[src/rtl/mc10k_pkg.sv]
// Shared types for the 10136-style counter chain: slice select encoding and
// sequencer states.
package mc10k_pkg;

   // Values match the {sel2,sel1} pins of the counter slices.
   typedef enum logic [1:0] {
      LOAD = 2'b00,
      DEC  = 2'b01,
      INC  = 2'b10,
      HOLD = 2'b11
   } tCounterMode;

   typedef enum logic [1:0] {
      ST_IDLE = 2'b00,
      ST_LOAD = 2'b01,
      ST_RUN  = 2'b10,
      ST_DONE = 2'b11
   } tSeqState;

endpackage

[src/rtl/rr_arb2.sv]
// Two-way round-robin arbiter. Bit 0 of req/gnt is requester A, bit 1 is B.
// The priority flips away from the most recent winner on advance.
module rr_arb2 (
   input  logic       clk,
   input  logic       nReset,
   input  logic [1:0] req,
   input  logic       advance,
   output logic [1:0] gnt
);

   logic prio_q, prio_d;   // 0: A preferred, 1: B preferred
   logic last_q, last_d;   // index of the most recent winner

   always_comb begin
      gnt    = req;
      last_d = last_q;
      prio_d = prio_q;
      if (req == 2'b11) begin
         gnt = prio_q ? 2'b10 : 2'b01;
      end
      if (gnt != 2'b00) begin
         last_d = gnt[1];
      end
      if (advance) begin
         prio_d = ~last_q;
      end
   end

   always_ff @(posedge clk or negedge nReset) begin
      if (!nReset) begin
         prio_q <= 1'b0;
         last_q <= 1'b0;
      end else begin
         prio_q <= prio_d;
         last_q <= last_d;
      end
   end

endmodule

[src/rtl/cnt_seq.sv]
// Sequencer for a cascaded 4-bit counter chain: grants the chain to A or B,
// loads the start value, steps to terminal count and signals completion.
module cnt_seq
   import mc10k_pkg::*;
#(
   parameter  int unsigned NSLICES = 3,
   localparam int unsigned W       = 4 * NSLICES
) (
   input  logic         clk,
   input  logic         nReset,
   input  logic         reqA,
   input  logic         reqB,
   input  logic [W-1:0] valA,
   input  logic [W-1:0] valB,
   input  logic         upA,
   input  logic         upB,
   output logic         gntA,
   output logic         gntB,
   output logic         doneA,
   output logic         doneB,
   input  logic         stall,
   input  logic         abort,
   output logic         busy,
   output logic         sel2,
   output logic         sel1,
   output logic         nCryIn,
   output logic [W-1:0] d,
   input  logic [W-1:0] q,
   input  logic         nCryOut,
   output logic         chainErr
);

   tSeqState     state_q, state_d;
   logic         owner_q, owner_d;   // 0: A, 1: B
   logic [W-1:0] val_q, val_d;
   logic         up_q, up_d;
   logic [1:0]   done_q, done_d;
   logic         busy_q, busy_d;
   logic         err_q, err_d;

   tCounterMode  mode;
   logic         ncry_in;
   logic         advance;
   logic         terminal;
   logic [1:0]   req_idle;
   logic [1:0]   gnt;

   assign req_idle = {reqB, reqA} & {2{state_q == ST_IDLE}};

   rr_arb2 u_arb (
      .clk     (clk),
      .nReset  (nReset),
      .req     (req_idle),
      .advance (advance),
      .gnt     (gnt)
   );

   // Select lines depend on q in the same cycle so the chain never steps
   // past its terminal value; nCryOut is only ever used for the sticky check.
   always_comb begin
      state_d  = state_q;
      owner_d  = owner_q;
      val_d    = val_q;
      up_d     = up_q;
      mode     = HOLD;
      ncry_in  = 1'b1;
      advance  = 1'b0;
      terminal = up_q ? (&q) : (q == '0);

      unique case (state_q)
         ST_IDLE: begin
            if (gnt != 2'b00) begin
               owner_d = gnt[1];
               val_d   = gnt[1] ? valB : valA;
               up_d    = gnt[1] ? upB  : upA;
               state_d = ST_LOAD;
            end
         end
         ST_LOAD: begin
            mode    = LOAD;
            state_d = ST_RUN;
         end
         ST_RUN: begin
            if (abort) begin
               state_d = ST_IDLE;
            end else if (stall) begin
               state_d = ST_RUN;
            end else if (terminal) begin
               state_d = ST_DONE;
            end else begin
               mode    = up_q ? INC : DEC;
               ncry_in = 1'b0;
            end
         end
         ST_DONE: begin
            advance = 1'b1;
            state_d = ST_IDLE;
         end
         default: state_d = ST_IDLE;
      endcase

      done_d = '0;
      if ((state_q == ST_RUN) && (state_d == ST_DONE)) begin
         done_d[owner_q] = 1'b1;
      end
      busy_d = (state_d != ST_IDLE);
      err_d  = err_q
             | ((state_q == ST_LOAD) && nCryOut)
             | ((state_q == ST_RUN) && !ncry_in && !nCryOut);
   end

   always_ff @(posedge clk or negedge nReset) begin
      if (!nReset) begin
         state_q <= ST_IDLE;
         owner_q <= 1'b0;
         val_q   <= '0;
         up_q    <= 1'b0;
         done_q  <= '0;
         busy_q  <= 1'b0;
         err_q   <= 1'b0;
      end else begin
         state_q <= state_d;
         owner_q <= owner_d;
         val_q   <= val_d;
         up_q    <= up_d;
         done_q  <= done_d;
         busy_q  <= busy_d;
         err_q   <= err_d;
      end
   end

   assign gntA     = gnt[0];
   assign gntB     = gnt[1];
   assign doneA    = done_q[0];
   assign doneB    = done_q[1];
   assign busy     = busy_q;
   assign sel2     = mode[1];
   assign sel1     = mode[0];
   assign nCryIn   = ncry_in;
   assign d        = val_q;
   assign chainErr = err_q;

endmodule

[config.mk]
export PLATFORM = asap7
export DESIGN_NAME = cnt_seq
export DESIGN_NICKNAME = d
export VERILOG_FILES = /design/src/rtl/mc10k_pkg.sv /design/src/rtl/rr_arb2.sv /design/src/rtl/cnt_seq.sv
export SDC_FILE = /design/constraint.sdc
export NUM_CORES = 1
export LEC_CHECK = 0
export BUFFER_PORTS_ARGS = -buffer_cell BUFx3_ASAP7_75t_R
export CAP_MARGIN = 20
export CELL_PAD_IN_SITES_DETAIL_PLACEMENT = 1
export CELL_PAD_IN_SITES_GLOBAL_PLACEMENT = 1
export CORE_MARGIN = 1.5
export CORE_UTILIZATION = 33
export CORNER = BC
export DETAILED_ROUTE_END_ITERATION = 12
export GPL_TIMING_DRIVEN = 0
export PLACE_DENSITY_LB_ADDON = 0.25
export SLEW_MARGIN = 30
export SYNTH_ARGS = -nofsm -noshare
export SYNTH_HDL_FRONTEND = slang
export SYNTH_HIERARCHICAL = 1
export SYNTH_MINIMUM_KEEP_SIZE = 0
export SYNTH_SLANG_ARGS = --single-unit
[constraint.sdc]
# times in ps, capacitances in fF
create_clock -name clk -period 190 [get_ports clk]
set_input_delay 9.5 -clock clk [delete_from_list [all_inputs] [get_ports clk]]
set_output_delay 9.5 -clock clk [all_outputs]
set_load 2 [all_outputs]
# Word-level counts from Yosys, hierarchy flattened

Cells that the tools add are included.

Bits in registers: 22
Input bits: 45
Output and inout port bits: 21
Word-level logic and storage cells: 56

Magnitude comparators: 2
Eq/ne operators: 5
Muxes and demuxes: 23
Bitwise logic cells: 4
Reductions and logical operators: 13

Operators with widths:

| cell                                                                         | count |
|---|---|
| 2-bit two-way mux                                                            | 11 |
| 12-bit logical NOT                                                           | 1 |
| 12-bit two-way mux                                                           | 1 |
| 12-bit AND reduction                                                         | 1 |
| 2-bit == test, second input constant                                         | 4 |
| 1-bit two-way mux                                                            | 8 |
| 2-bit one-hot mux with 4 select lines                                        | 1 |
| 1-bit logical AND                                                            | 5 |
| 2-bit one-hot mux with 2 select lines                                        | 1 |
| 2-bit nonzero test                                                           | 2 |
| 2-bit bitwise AND                                                            | 1 |
| 2-bit by 1-bit == test with 1-bit output, second input constant              | 1 |
| 1-bit logical NOT                                                            | 2 |
| 2-bit logical NOT                                                            | 1 |
| 1-bit by 2-bit less-than comparator with 1-bit output, second input constant | 1 |
| 1-bit bitwise OR                                                             | 2 |
| 2-bit AND reduction                                                          | 1 |
| 1-bit demux with 1-bit select                                                | 1 |
| 1-bit >= comparator, second input constant                                   | 1 |
| 1-bit NOT                                                                    | 1 |

# Logic depth before layout (Yosys ltp)

Gate-level depths: netlist of run 1.

Depth in word-level cells: 10
Gate-level depth with buffers: 9
Depth with buffers taken out: 6

# Hierarchy

The synthesis of run 1 kept the hierarchy.

Modules (own cells, without submodules):

| module  | instances | cells an instance | area each (um2) | sequential area each (um2) |
|---|---|---|---|---|
| cnt_seq | 1         | 138               | 17.860          | 7.582 |
| rr_arb2 | 1         | 9                 | 1.385           | 0.758 |

# Worst setup path before layout of run 1

No wires, ideal clock.

Kind: flip-flop to flip-flop
Start point: register state_q[0]
End point: register val_q[10], in the netlist d[10]
Library setup time: 15.0 ps
Arrival: 196.5 ps
Data required time: 175.0 ps
Setup slack: -21.5 ps
Cell stages (with the launch flop): 9
Buffers on the path: 2
Clock period less this slack: 211.5 ps
Path through: DFFASRHQNx1 -> AND3x1 -> INVx3 -> AOI21x1 -> BUFx4f -> BUFx4 -> NAND2x1 -> OA211x2 -> AOI21x1

Longest elaborated chain between the ends: 6
Elaborated cells between the ends (all ways): 7
Those cells by class: eq/ne (1); mux (2); bitwise (1); reduce/logical (3)

RTL lines:

| what                          | line           | text |
|---|---|---|
| start, declared               | cnt_seq.sv:33  | `tSeqState state_q, state_d;` |
| start signal, assigned        | cnt_seq.sv:122 | `state_q <= state_d;` |
| 2-bit logical NOT *           | cnt_seq.sv:48  | `assign req_idle = {reqB, reqA} & {2{state_q == ST_IDLE}};` |
| 2-bit bitwise AND *           | cnt_seq.sv:48  |  |
| named net req_idle[1]         | cnt_seq.sv:45  | `logic [1:0] req_idle;` |
| 2-bit == test                 | rr_arb2.sv:18  | `if (req == 2'b11) begin` |
| 2-bit two-way mux *           | rr_arb2.sv:18  |  |
| named net gntB                | cnt_seq.sv:18  | `output logic gntB,` |
| 2-bit nonzero test            | cnt_seq.sv:72  | `if (gnt != 2'b00) begin` |
| 2-bit AND reduction (no line) | -              |  |
| end signal, assigned          | cnt_seq.sv:124 | `val_q <= val_d;` |
| end, declared                 | cnt_seq.sv:35  | `logic [W-1:0] val_q, val_d;` |

The timed path passes the listed nets; every way through them passes the cells marked *.
A chain may end at the register's enable or synchronous reset.

# Final worst setup path of run 1

Start point: register state_q[1]
End point: register val_q[6], in the netlist d[6]

Longest elaborated chain between the ends: 6
Elaborated cells between the ends (all ways): 7
Those cells by class: eq/ne (1); mux (2); bitwise (1); reduce/logical (3)

RTL lines:

| what                          | line |
|---|---|
| 2-bit logical NOT *           | cnt_seq.sv:48 |
| 2-bit bitwise AND *           | cnt_seq.sv:48 |
| named net req_idle[1]         | cnt_seq.sv:45 |
| 2-bit == test                 | rr_arb2.sv:18 |
| 2-bit two-way mux *           | rr_arb2.sv:18 |
| 2-bit nonzero test            | cnt_seq.sv:72 |
| 2-bit AND reduction (no line) | - |

Marks and branches as above.

==> results of run 1 <==
[flip-flops by register name (all words and copies together), names as in the netlist]
register / cells
d: 12
done_q: 2
state_q: 2
busy: 1
chainErr: 1
owner_q: 1
u_arb/last_q: 1
u_arb/prio_q: 1
up_q: 1
[metal layers]
metal	share of wire [%]	wire length, um	GRT usage, %	vias up
M2	35	201	12.3	937
M7	0	0	0	-
M4	8.8	50	2.65	43
M5	7.6	43	2.59	0
M6	0	0	0	0
M3	48	274	13.2	104
M1	-	-	-	728
[power by group]
group | internal, W | switching [W] | total, W | leakage (nW)
clock | 0.0000453 | 0.0000543 | 0.0000996 | 0.283
sequential | 0.000283 | 0.0000605 | 0.000343 | 2.61
combinational | 0.000400 | 0.000319 | 0.000719 | 15.7
total | 0.000728 | 0.000434 | 0.00116 | 18.6
[how the worst max path moves through the flow]
stage	startpoint	to	slack, ps	cells after the start
floorplan	state_q[0]	d[3]	-13	7
global placement	state_q[0]	d[7]	-22	7
detailed placement	state_q[0]	d[5]	-22	7
CTS	state_q[0]	d[7]	-6	7
global route	state_q[0]	d[7]	-13	7
finish	state_q[1]	d[6]	-9	8
[cells in the final DEF (no fill, tap or decap), types with 2 or more instances in the layout]
| cell | n |
|---|---|
| OR4x1 | 4 |
| AOI21x1 | 16 |
| NOR2x1 | 3 |
| NAND2x1 | 18 |
| OA21x2 | 4 |
| AND5x1 | 2 |
| AND3x1 | 3 |
| TIEHIx1 | 22 |
| BUFx2 | 33 |
| BUFx6f | 9 |
| OAI21x1 | 2 |
| OA211x2 | 13 |
| INVx1 | 35 |
| BUFx3 | 77 |
| AO21x1 | 4 |
| AND4x1 | 3 |
| DFFASRHQNx1 | 22 |
[cell usage after synthesis]
library cell	count	area [um2]
OA21x2	4	0.408
NAND2x1	18	1.57
OAI21x1	2	0.233
OA211x2	13	1.52
INVx1	35	1.53
BUFx4f	1	0.117
BUFx6f	3	0.437
TIEHIx1	2	0.0875
BUFx3	1	0.0875
AO221x1	1	0.146
NOR2x1	3	0.262
OR3x4	1	0.131
OR2x2	1	0.0875
AOI21x1	16	1.87
OR3x1	1	0.0875
AND5x1	2	0.233
AND3x1	4	0.350
OR2x4	1	0.117
OR4x1	4	0.408
AO21x1	4	0.350
DFFASRHQNx1	22	8.34
INVx3	1	0.0729
AND2x4	1	0.146
AND2x2	1	0.0875
BUFx4	1	0.102
AND4x1	3	0.306
NAND3x1	1	0.160
[cells by family (layout without fill, tap and decap cells)]
logic type	after synthesis	in the layout	synth area share (%)
AND/OR/NAND/NOR	41	41	20.5
AO/OA/AOI/OAI	40	40	23.5
other	2	22	0.455
flip-flops	22	22	43.3
buffers and inverters	42	158	12.2
[final cells by class]
class / count / area, um2 / area share (%)
repair buffers: 112 / 9.65 / 30.1
multi-input cells: 81 / 8.59 / 26.8
flip-flops and latches: 22 / 8.34 / 26.0
inverters: 36 / 1.62 / 5.04
well taps: 54 / 1.57 / 4.91
plain buffers: 6 / 0.962 / 3.00
tie cells: 22 / 0.962 / 3.00
clock buffers: 4 / 0.394 / 1.23
[worst max-delay path, cell delays in order, from the launching register on]
cell	delay [ps]
DFFASRHQNx1	46
BUFx6f	16
AND3x4	21
INVx4	6
OA21x2	19
OA21x2	21
BUFx6f	16
OA211x2	28
AOI21x1	10
[stage by stage]
| step | total power [W] | setup WS [ps] | hold WS [ps] | setup TNS (ps) |
|---|---|---|---|---|
| detailed placement | 0.000944 | -21.8 | 14.6 | -202 |
| global route | 0.00121 | -13.0 | 0.597 | -171 |
| finish | 0.00116 | -8.51 | 0.991 | -81.4 |
| global placement | 0.000939 | -22.0 | 13.9 | -202 |
| floorplan | 0.000765 | -12.9 | -7.40 | -104 |
| CTS | 0.00115 | -5.61 | 0.262 | -57.6 |
[what timing repair did]
action                                  4_1_cts  5_1_grt
hold endpoints to repair                     39        0
gates cloned                                  1        0
pin swaps                                    10        4
setup buffers                                14        2
endpoints found under the setup margin       16       17
gates resized for setup                       6        4
hold buffers                                 30        0
==> summary.md, run 1 <==
| Metric | Value |
|---|---|
| H-tree levels | 1 |
| CTS root buf | BUFx2 |
| Mapped Area | a little under 20 um2 |
| Clock Latency Late Sink | 35 ps |
| Failing checks | negative setup slack |
| Crit path launch type | flop |
| Routed wire per std cell | 1.69 um |
| CTS tree | built |
| Cell area after layout | between 30 and 40 um2 |
| Status | complete, but fails checks |
| Nets | 329 |
| RSZ-0062 raised after global routing | yes |
| Area delta synth->final | 66.7% |
| Diodes inserted | 0 |
| Synthesized flop and latch total | 22 |
| Crit path required time | around 210 ps |
| Initial DRC Count | 7 |
| R2r setup slk | -9 ps |
| Drt first pass iters | 2 |
| Final Non-Filler Cells | ~340 |
| Clk pin slew, worst setup/hold paths | roughly 28 ps |
| Hold depth | 4 |
| Path type of the worst setup path | reg -> reg |
| Post-DRT Antenna Nets | 0 |
| Worst setup margin | -8.51 ps |
| Starting density of the core | 34.7% |
| Via count | around 1800 |
| Worst path arrival time | 221 ps |
| Worst Max-Slew Pin Slew | 71.5 ps |
| CP Max Fanout | 10 |
| Final setup viols | 15 |
| Synth Warn # | 33 |
| IR drop worst, VDD | 0.00736 V |
| Die Span Y | about 11 um |
| GRT Util Overall | 6.34% |
| Critical path capture point type | flop |
| Lkg Pwr | 18.6 nW |
| Min-delay src | nCryOut |
| Hold EP | chainErr |
| Max Freq | 5.04 GHz |
| Num CTS Buffers | 3 |
| FILL cells | 440 |
| Clock Skew | ~3 ps |
| Post-synthesis sequential area ratio | 43.3% |
| Die Area | 113 um2 |
| Detailed Route WL | 569 um |
| Placeable core area | 55.5 um2 |
| Unique masters post-synth | 27 |
| Layout Utilization | 57.8% |
| Buffers on Ports | 65 |
| DP Area | 27.5 um2 |
| Drt via density | 5.38 |
| Num Clock Sinks | 22 |
| Max-slew headroom | 77.7% |
| Placed Cells | roughly 290 |
| Fin crit share | 104% |
| RePlAce Congestion | 0.487 |
| DRC viols | 0 |
| Power density over the cells | 36200 mW/mm2 |
| DP Wirelength | 398 um |
| Grt total ovfl | 0 |
| Longest Clk Path Bufs | 2 |
| Cell Rows | 27 |
| Share of cells above drive strength 1 | 51.6% |
| Syn Area/Cell | 0.131 um2 |
| Final Hold Fails | 0 |
| Worst hold path class | in -> reg |
| Syn Inst Count | 147 |
| MaxCap Viol Count | 0 |
| Post-layout min period | ~200 ps |
| IO Count | 66 |
| Fin. max-slew vios | 0 |
| First-pass GRT wire length | a little over 900 um |
| Reg2reg end | d[6] |
| Largest net degree at the start of global routing | 23 |
| Worst r2r src | state_q[1] |
| Reg2Reg Depth | 8 |
| Die extent in x | 10.6 um |
| Vias in the first global route | 1886 |
No activity file was read; power rests on OpenSTA's default activity.
==> inputs of run 2 (changes only) <==
- CORE_UTILIZATION: 33 -> 32
- SYNTH_HIERARCHICAL: 1 -> default
- SYNTH_MINIMUM_KEEP_SIZE: 0 -> default
==> run 2 against run 1 <==
Sequential power fell by 5%. Maximum frequency rose by 5.6%. Combinational power fell by 8.9%. Critical path type is now reg -> out. The flow now finishes without violations. Largest cell class is now multi-input combinational cells.
==> summary.md, run 2 <==
| Metric | Value |
|---|---|
| Status | finished clean |
| Die Area | 113 um2 |
| Flip-flop count of the largest register after layout | 12 |
| Longest Clk Path Bufs | 2 |
| CTS tree | built |
| Clock Skew | 3.23 ps |
| Syn Area/Cell | between 0.1 and 0.15 um2 |
| Crit path required time | 181 ps |
| Placeable core area | 55.1 um2 |
| Synth area leader | DFFASRHQNx1 |
| CTS root buf | BUFx2 |
| Crit path depth | 5 |
| DP Area | between 20 and 30 um2 |
| CP endpoint | sel2 |
| Async SR Flop Fraction | 100% |
| Leading post-synthesis cells by cell area | DFFASRHQNx1, NAND2x1, OA21x2 |
| Area delta synth->final | 57.1% |
| IO Count | 66 |
| Worst path cell trace | BUFx6f, OR3x1, OR2x2, OA21x2, BUFx3 |
| Detailed Route WL | 499 um |
| Final Hold Fails | 0 |
| Reg2reg end | d[6] |
| Max Freq | 5.32 GHz |
| Share of cells above drive strength 1 | 48.4% |
| Synth cell count leaders | INVx1, DFFASRHQNx1, NAND2x1, AO21x1, OA21x2 |
| Mapped Area | between 15 and 20 um2 |
| Synth Warn # | 1 |
| DRC viols | 0 |
| Critical path's largest stage delay | 47 ps |
| Reg2Reg Depth | 6 |
| Cell Rows | 27 |
| Routed wire per std cell | 1.61 um |
| Pwr Total | 0.00109 W |
| Fin. max-slew vios | 0 |
| Initial DRC Count | 4 |
| Num Clock Sinks | 21 |
| Drt via density | 5.45 |
| Worst path arrival time | ~180 ps |
| Clock Latency Late Sink | 35 ps |
| Sequential cell area | 7.96 um2 |
| IR drop worst, VDD | 0.00764 V |
| Vias in the first global route | 1772 |
| Worst Max-Slew Pin Slew | between 70 and 80 ps |
| Lkg Pwr | 16.2 nW |
| Clk pin slew, worst setup/hold paths | ~28 ps |
| RePlAce Congestion | 0.519 |
| Path type of the worst setup path | reg -> out |
| MaxCap Viol Count | 0 |
| First-pass GRT wire length | ~810 um |
| Area occupied by multi-input gates | 9.10 um2 |
| GRT Util Overall | 5.52% |
| Crit path launch type | flop |
| Die Span Y | around 11 um |
| Num CTS Buffers | 3 |
| Slowest-stage cell, CP | DFFASRHQNx1 |
| Most frequent cells in the layout | BUFx3, INVx1, BUFx2 |
| Buffers on Ports | 65 |
| Cell area after layout | 29.1 um2 |
| Worst hold path class | in -> async |
| Worst r2r src | state_q[0] |
| Post-synthesis sequential area ratio | 42.9% |
| Post-DRT Antenna Nets | 0 |
| Fin crit share | a little over nine tenths |
| Critical path capture point type | output port |
| Cell with the most instances after synthesis | INVx1 |
| Starting density of the core | between 30 and 40% |
| Final setup viols | 0 |
| Die extent in x | 10.6 um |
| DP Wirelength | 395 um |
| FILL cells | approximately 420 |
| WP buf/inv | 2 |
| Unique masters post-synth | 23 |
| Synthesized flop and latch total | 21 |
| Max-slew headroom | 77.0% |
| Largest net degree at the start of global routing | 22 |
| RSZ-0062 raised after global routing | yes |
| Power density over the cells | 37400 mW/mm2 |
| H-tree levels | 1 |
| Synth Flop Type | DFFASRHQNx1 |
| Synth top area share | 42.9% |
| Most common cell after layout, fill and taps aside | BUFx3 |
| Grt total ovfl | 0 |
| Syn Inst Count | 144 |
| R2r setup slk | 9 ps |
| Nets | slightly above 300 |
| Diodes inserted | 0 |
| Post-layout min period | 188 ps |
| Drt first pass iters | 2 |
| CP Max Fanout | 6 |
| Worst Setup SP | state_q[1] |
| Critical path's top delay family | simple AND/OR/NAND/NOR gates |
| Via count | 1690 |
-- run 2: worst min-delay path by stage --
stage | start | endpoint | slack [ps]
6_report | nReset | busy | 0.1
5_1_grt | nCryOut | chainErr | 0.3
4_1_cts | nCryOut | chainErr | 0.02
3_5_place_dp | nReset | busy | 14
3_3_place_gp | nReset | busy | 14
2_1_floorplan | nReset | busy | -7
-- run 2: cell families after synthesis --
family	share of synthesized area (%)
simple gates	28.1
compound gates	19.7
buf+inv	9.04
flops	42.9
other cells	0.236
-- run 2: per-layer routing --
layer / GRT usage (%) / wire, um
M2: 10.3 / 185
M3: 11.2 / 227
M4: 3.53 / 50
M5: 1.86 / 36
M6: 0 / 0
M7: 0 / 0
-- run 2: power breakdown --
group | leakage [nW] | switching, W | internal, W
clock | 0.359 | 0.0000529 | 0.0000571
sequential | 2.50 | 0.0000534 | 0.000272
combinational | 13.4 | 0.000297 | 0.000358
-- run 2: through the flow --
step           hold WS (ps)  util (%)  worst slack (ps)  std cells  TNS, ps
2_1_floorplan         -7.40         -              22.0        164        0
3_3_place_gp           14.1      48.4              9.29        283        0
3_5_place_dp           14.1      48.4              9.64        283        0
4_1_cts              0.0172      52.2             0.594        309        0
5_1_grt               0.339      52.9             -4.10        310    -7.76
6_report              0.129      52.9              2.01        310        0
-- run 2: tightest hold or removal path: stages --
cell and delay [ps]:
BUFx2 10, BUFx3 11, BUFx2 33
-- run 2: timing repair --
item / 4_1_cts / 5_1_grt
hold endpoints to repair: 39 / 0
pin swaps: 0 / 1
endpoints found under the setup margin: 4 / 4
gates resized for setup: 0 / 3
setup buffers: 4 / 1
hold buffers: 18 / 0
-- run 2: cell type report --
class	count	share of cell area (%)
Tap cell	54	5.41
Sequential cell	21	27.3
Multi-Input combinational cell	92	31.2
Buffer	6	2.15
Clock buffer	4	1.55
Tie cell	21	3.15
Timing Repair Buffer	88	25.5
Inverter	24	3.65
==> inputs of run 3 (changes only) <==
- BUFFER_PORTS_ARGS: -buffer_cell BUFx3_ASAP7_75t_R -> -buffer_cell BUFx2_ASAP7_75t_R
==> run 3 against run 2 <==
Worst setup slack better by 4.3 ps. Routed wire length up 3.2%. Critical path depth unchanged. Largest power group unchanged. Utilization down 1.8 points. Die area unchanged. Worst hold slack better by 0.33 ps. Via count down 2.5%.
==> summary.md, run 3 (synthesis gave the netlist of run 2 again) <==
| Metric | Value |
|---|---|
| IR drop worst, VDD | between 0.008 and 0.009 V |
| Crit path launch type | flop |
| Die Span Y | 10.6 um |
| Worst hold path class | in -> async |
| Logic pwr share | 59.0% |
| Nets | roughly 300 |
| Share of cells above drive strength 1 | 48.2% |
| CTS tree | built |
| Buffers on Ports | 65 |
| Total negative slack | 0 ps |
| M2 WL | 176 um |
| Num Clock Sinks | 21 |
| Cell area after layout | 28.1 um2 |
| Flip-flop count of the largest register after layout | 12 |
| Die Area | 113 um2 |
| Final Non-Filler Cells | 309 |
| Diodes inserted | 0 |
| Num CTS Buffers | 3 |
| Final setup viols | 0 |
| Clock Latency Late Sink | 35 ps |
| RSZ-0062 raised after global routing | no |
| Placed Cells | 283 |
| Routed wire per std cell | ~1.7 um |
| Fin crit share | 96.7% |
| Post-DRT Antenna Nets | 0 |
| Placeable core area | around 55 um2 |
| Max-slew headroom | between 70% and 80% |
| Post-layout min period | 184 ps |
| IO Count | 66 |
| Initial DRC Count | 27 |
| DRC viols | 0 |
| Crit path required time | 181 ps |
| Final Hold Fails | 0 |
| Critical path capture point type | output port |
| Vias in the first global route | 1810 |
| Clk pwr share | 10.4% |
| First-pass GRT wire length | 824 um |
| Drt first pass iters | 2 |
| Worst path arrival time | 174 ps |
| Clock Skew | 3.14 ps |
| Sw Share | 38.0% |
| Reg power frac | 30.7% |
| CP Max Fanout | 7 |
| Via count | 1648 |
| RePlAce Congestion | 0.513 |
| Most frequent cells in the layout | BUFx2, INVx1, DFFASRHQNx1, TIEHIx1, NAND2x1 |
| H-tree levels | 1 |
| Clk pin slew, worst setup/hold paths | 28 ps |
| Cell Rows | 27 |
| FILL cells | 434 |
| Drt via density | roughly 5.3 |
| Area delta synth->final | 51.7% |
| Power density over the cells | 37800 mW/mm2 |
| Most common cell after layout, fill and taps aside | BUFx2 |
| Longest Clk Path Bufs | 2 |
| GRT Util Overall | ~5.7% |
| Largest net degree at the start of global routing | 22 |
| Int Pwr | between 0.0006 and 0.0007 W |
| Lkg Pwr | 14.8 nW |
| Fin. max-slew vios | 0 |
| Starting density of the core | 33.7% |
| Status | finished clean |
| MaxCap Viol Count | 0 |
| Grt total ovfl | 0 |
| DP Area | 25.7 um2 |
| M3 routed WL | 239 um |
| Detailed Route WL | between 500 and 600 um |
| CTS root buf | BUFx2 |
| WL M4 | 57 um |
| Switching pwr | about 0.00040 W |
| Worst Max-Slew Pin Slew | approximately 71 ps |
| Die extent in x | 10.6 um |
| DP Wirelength | 395 um |
| Max Freq | roughly 5.4 GHz |
| Path type of the worst setup path | reg -> out |
## run 3: layout make-up
| cell class | instances | area, um2 | area share, % |
|---|---|---|---|
| flip-flops and latches | 21 | 7.96 | 28.3 |
| well taps | 54 | 1.57 | 5.60 |
| plain buffers | 6 | 0.627 | 2.23 |
| clock buffers | 4 | 0.452 | 1.61 |
| inverters | 24 | 1.06 | 3.78 |
| tie cells | 21 | 0.919 | 3.26 |
| repair buffers | 87 | 6.44 | 22.9 |
| multi-input cells | 92 | 9.10 | 32.3 |
## run 3: power by group through the flow
| stage | registers (W) | clock network (W) | logic, W |
|---|---|---|---|
| 5_1_grt | 0.000331 | 0.000115 | 0.000661 |
| 6_report | 0.000326 | 0.000110 | 0.000628 |
| 3_5_place_dp | 0.000343 | 0 | 0.000568 |
| 4_1_cts | 0.000327 | 0.000111 | 0.000615 |
| 2_1_floorplan | 0.000335 | 0 | 0.000428 |
| 3_3_place_gp | 0.000343 | 0 | 0.000565 |
## run 3: through the flow
step / hold slack [ps] / power (W) / setup WS [ps] / utilization (%)
final: 0.455 / 0.00106 / 6.35 / 51.1
after global routing: 0.191 / 0.00111 / 0.127 / 51.1
after CTS: 0.361 / 0.00105 / 0.918 / 50.3
after detailed placement: 20.6 / 0.000911 / 8.77 / 46.7
after global placement: 20.8 / 0.000908 / 9.15 / 46.7
after floorplan: -7.40 / 0.000762 / 22.0 / -
## run 3: per-layer routing
layer	global-route usage (%)	vias up	part of all wire, %
M1	-	681	-
M2	10.8	832	34
M3	11.3	100	46
M4	3.53	35	11
M5	2.24	0	8.0
M6	0	0	0
M7	0	-	0
## run 3: worst max-delay path, cell delays in order, from the launching register on
cell	delay [ps]
DFFASRHQNx1	47
BUFx6f	18
OR3x1	23
OR2x2	19
OA21x2	16
BUFx2	15
## run 3: path summary, 6_finish.rpt
check,start,to,slack [ps],depth (start not counted)
hold / removal,nReset,d[0],0.5,3
setup reg to reg,state_q[0],d[7],10,6
max in group asynchronous,nReset,d[7],170,3
min in group clk,valA[6],d[6],0.6,3
setup / recovery,state_q[1],nCryIn,6,5
hold reg to reg,owner_q,done_q[0],46,1
## run 3: repair_timing
action | CTS | global route
hold endpoints to repair | 36 | 0
hold buffers | 15 | 0
endpoints found under the setup margin | 4 | 4
pin swaps | 1 | 2
setup buffers | 5 | 2
gates resized for setup | 0 | 3
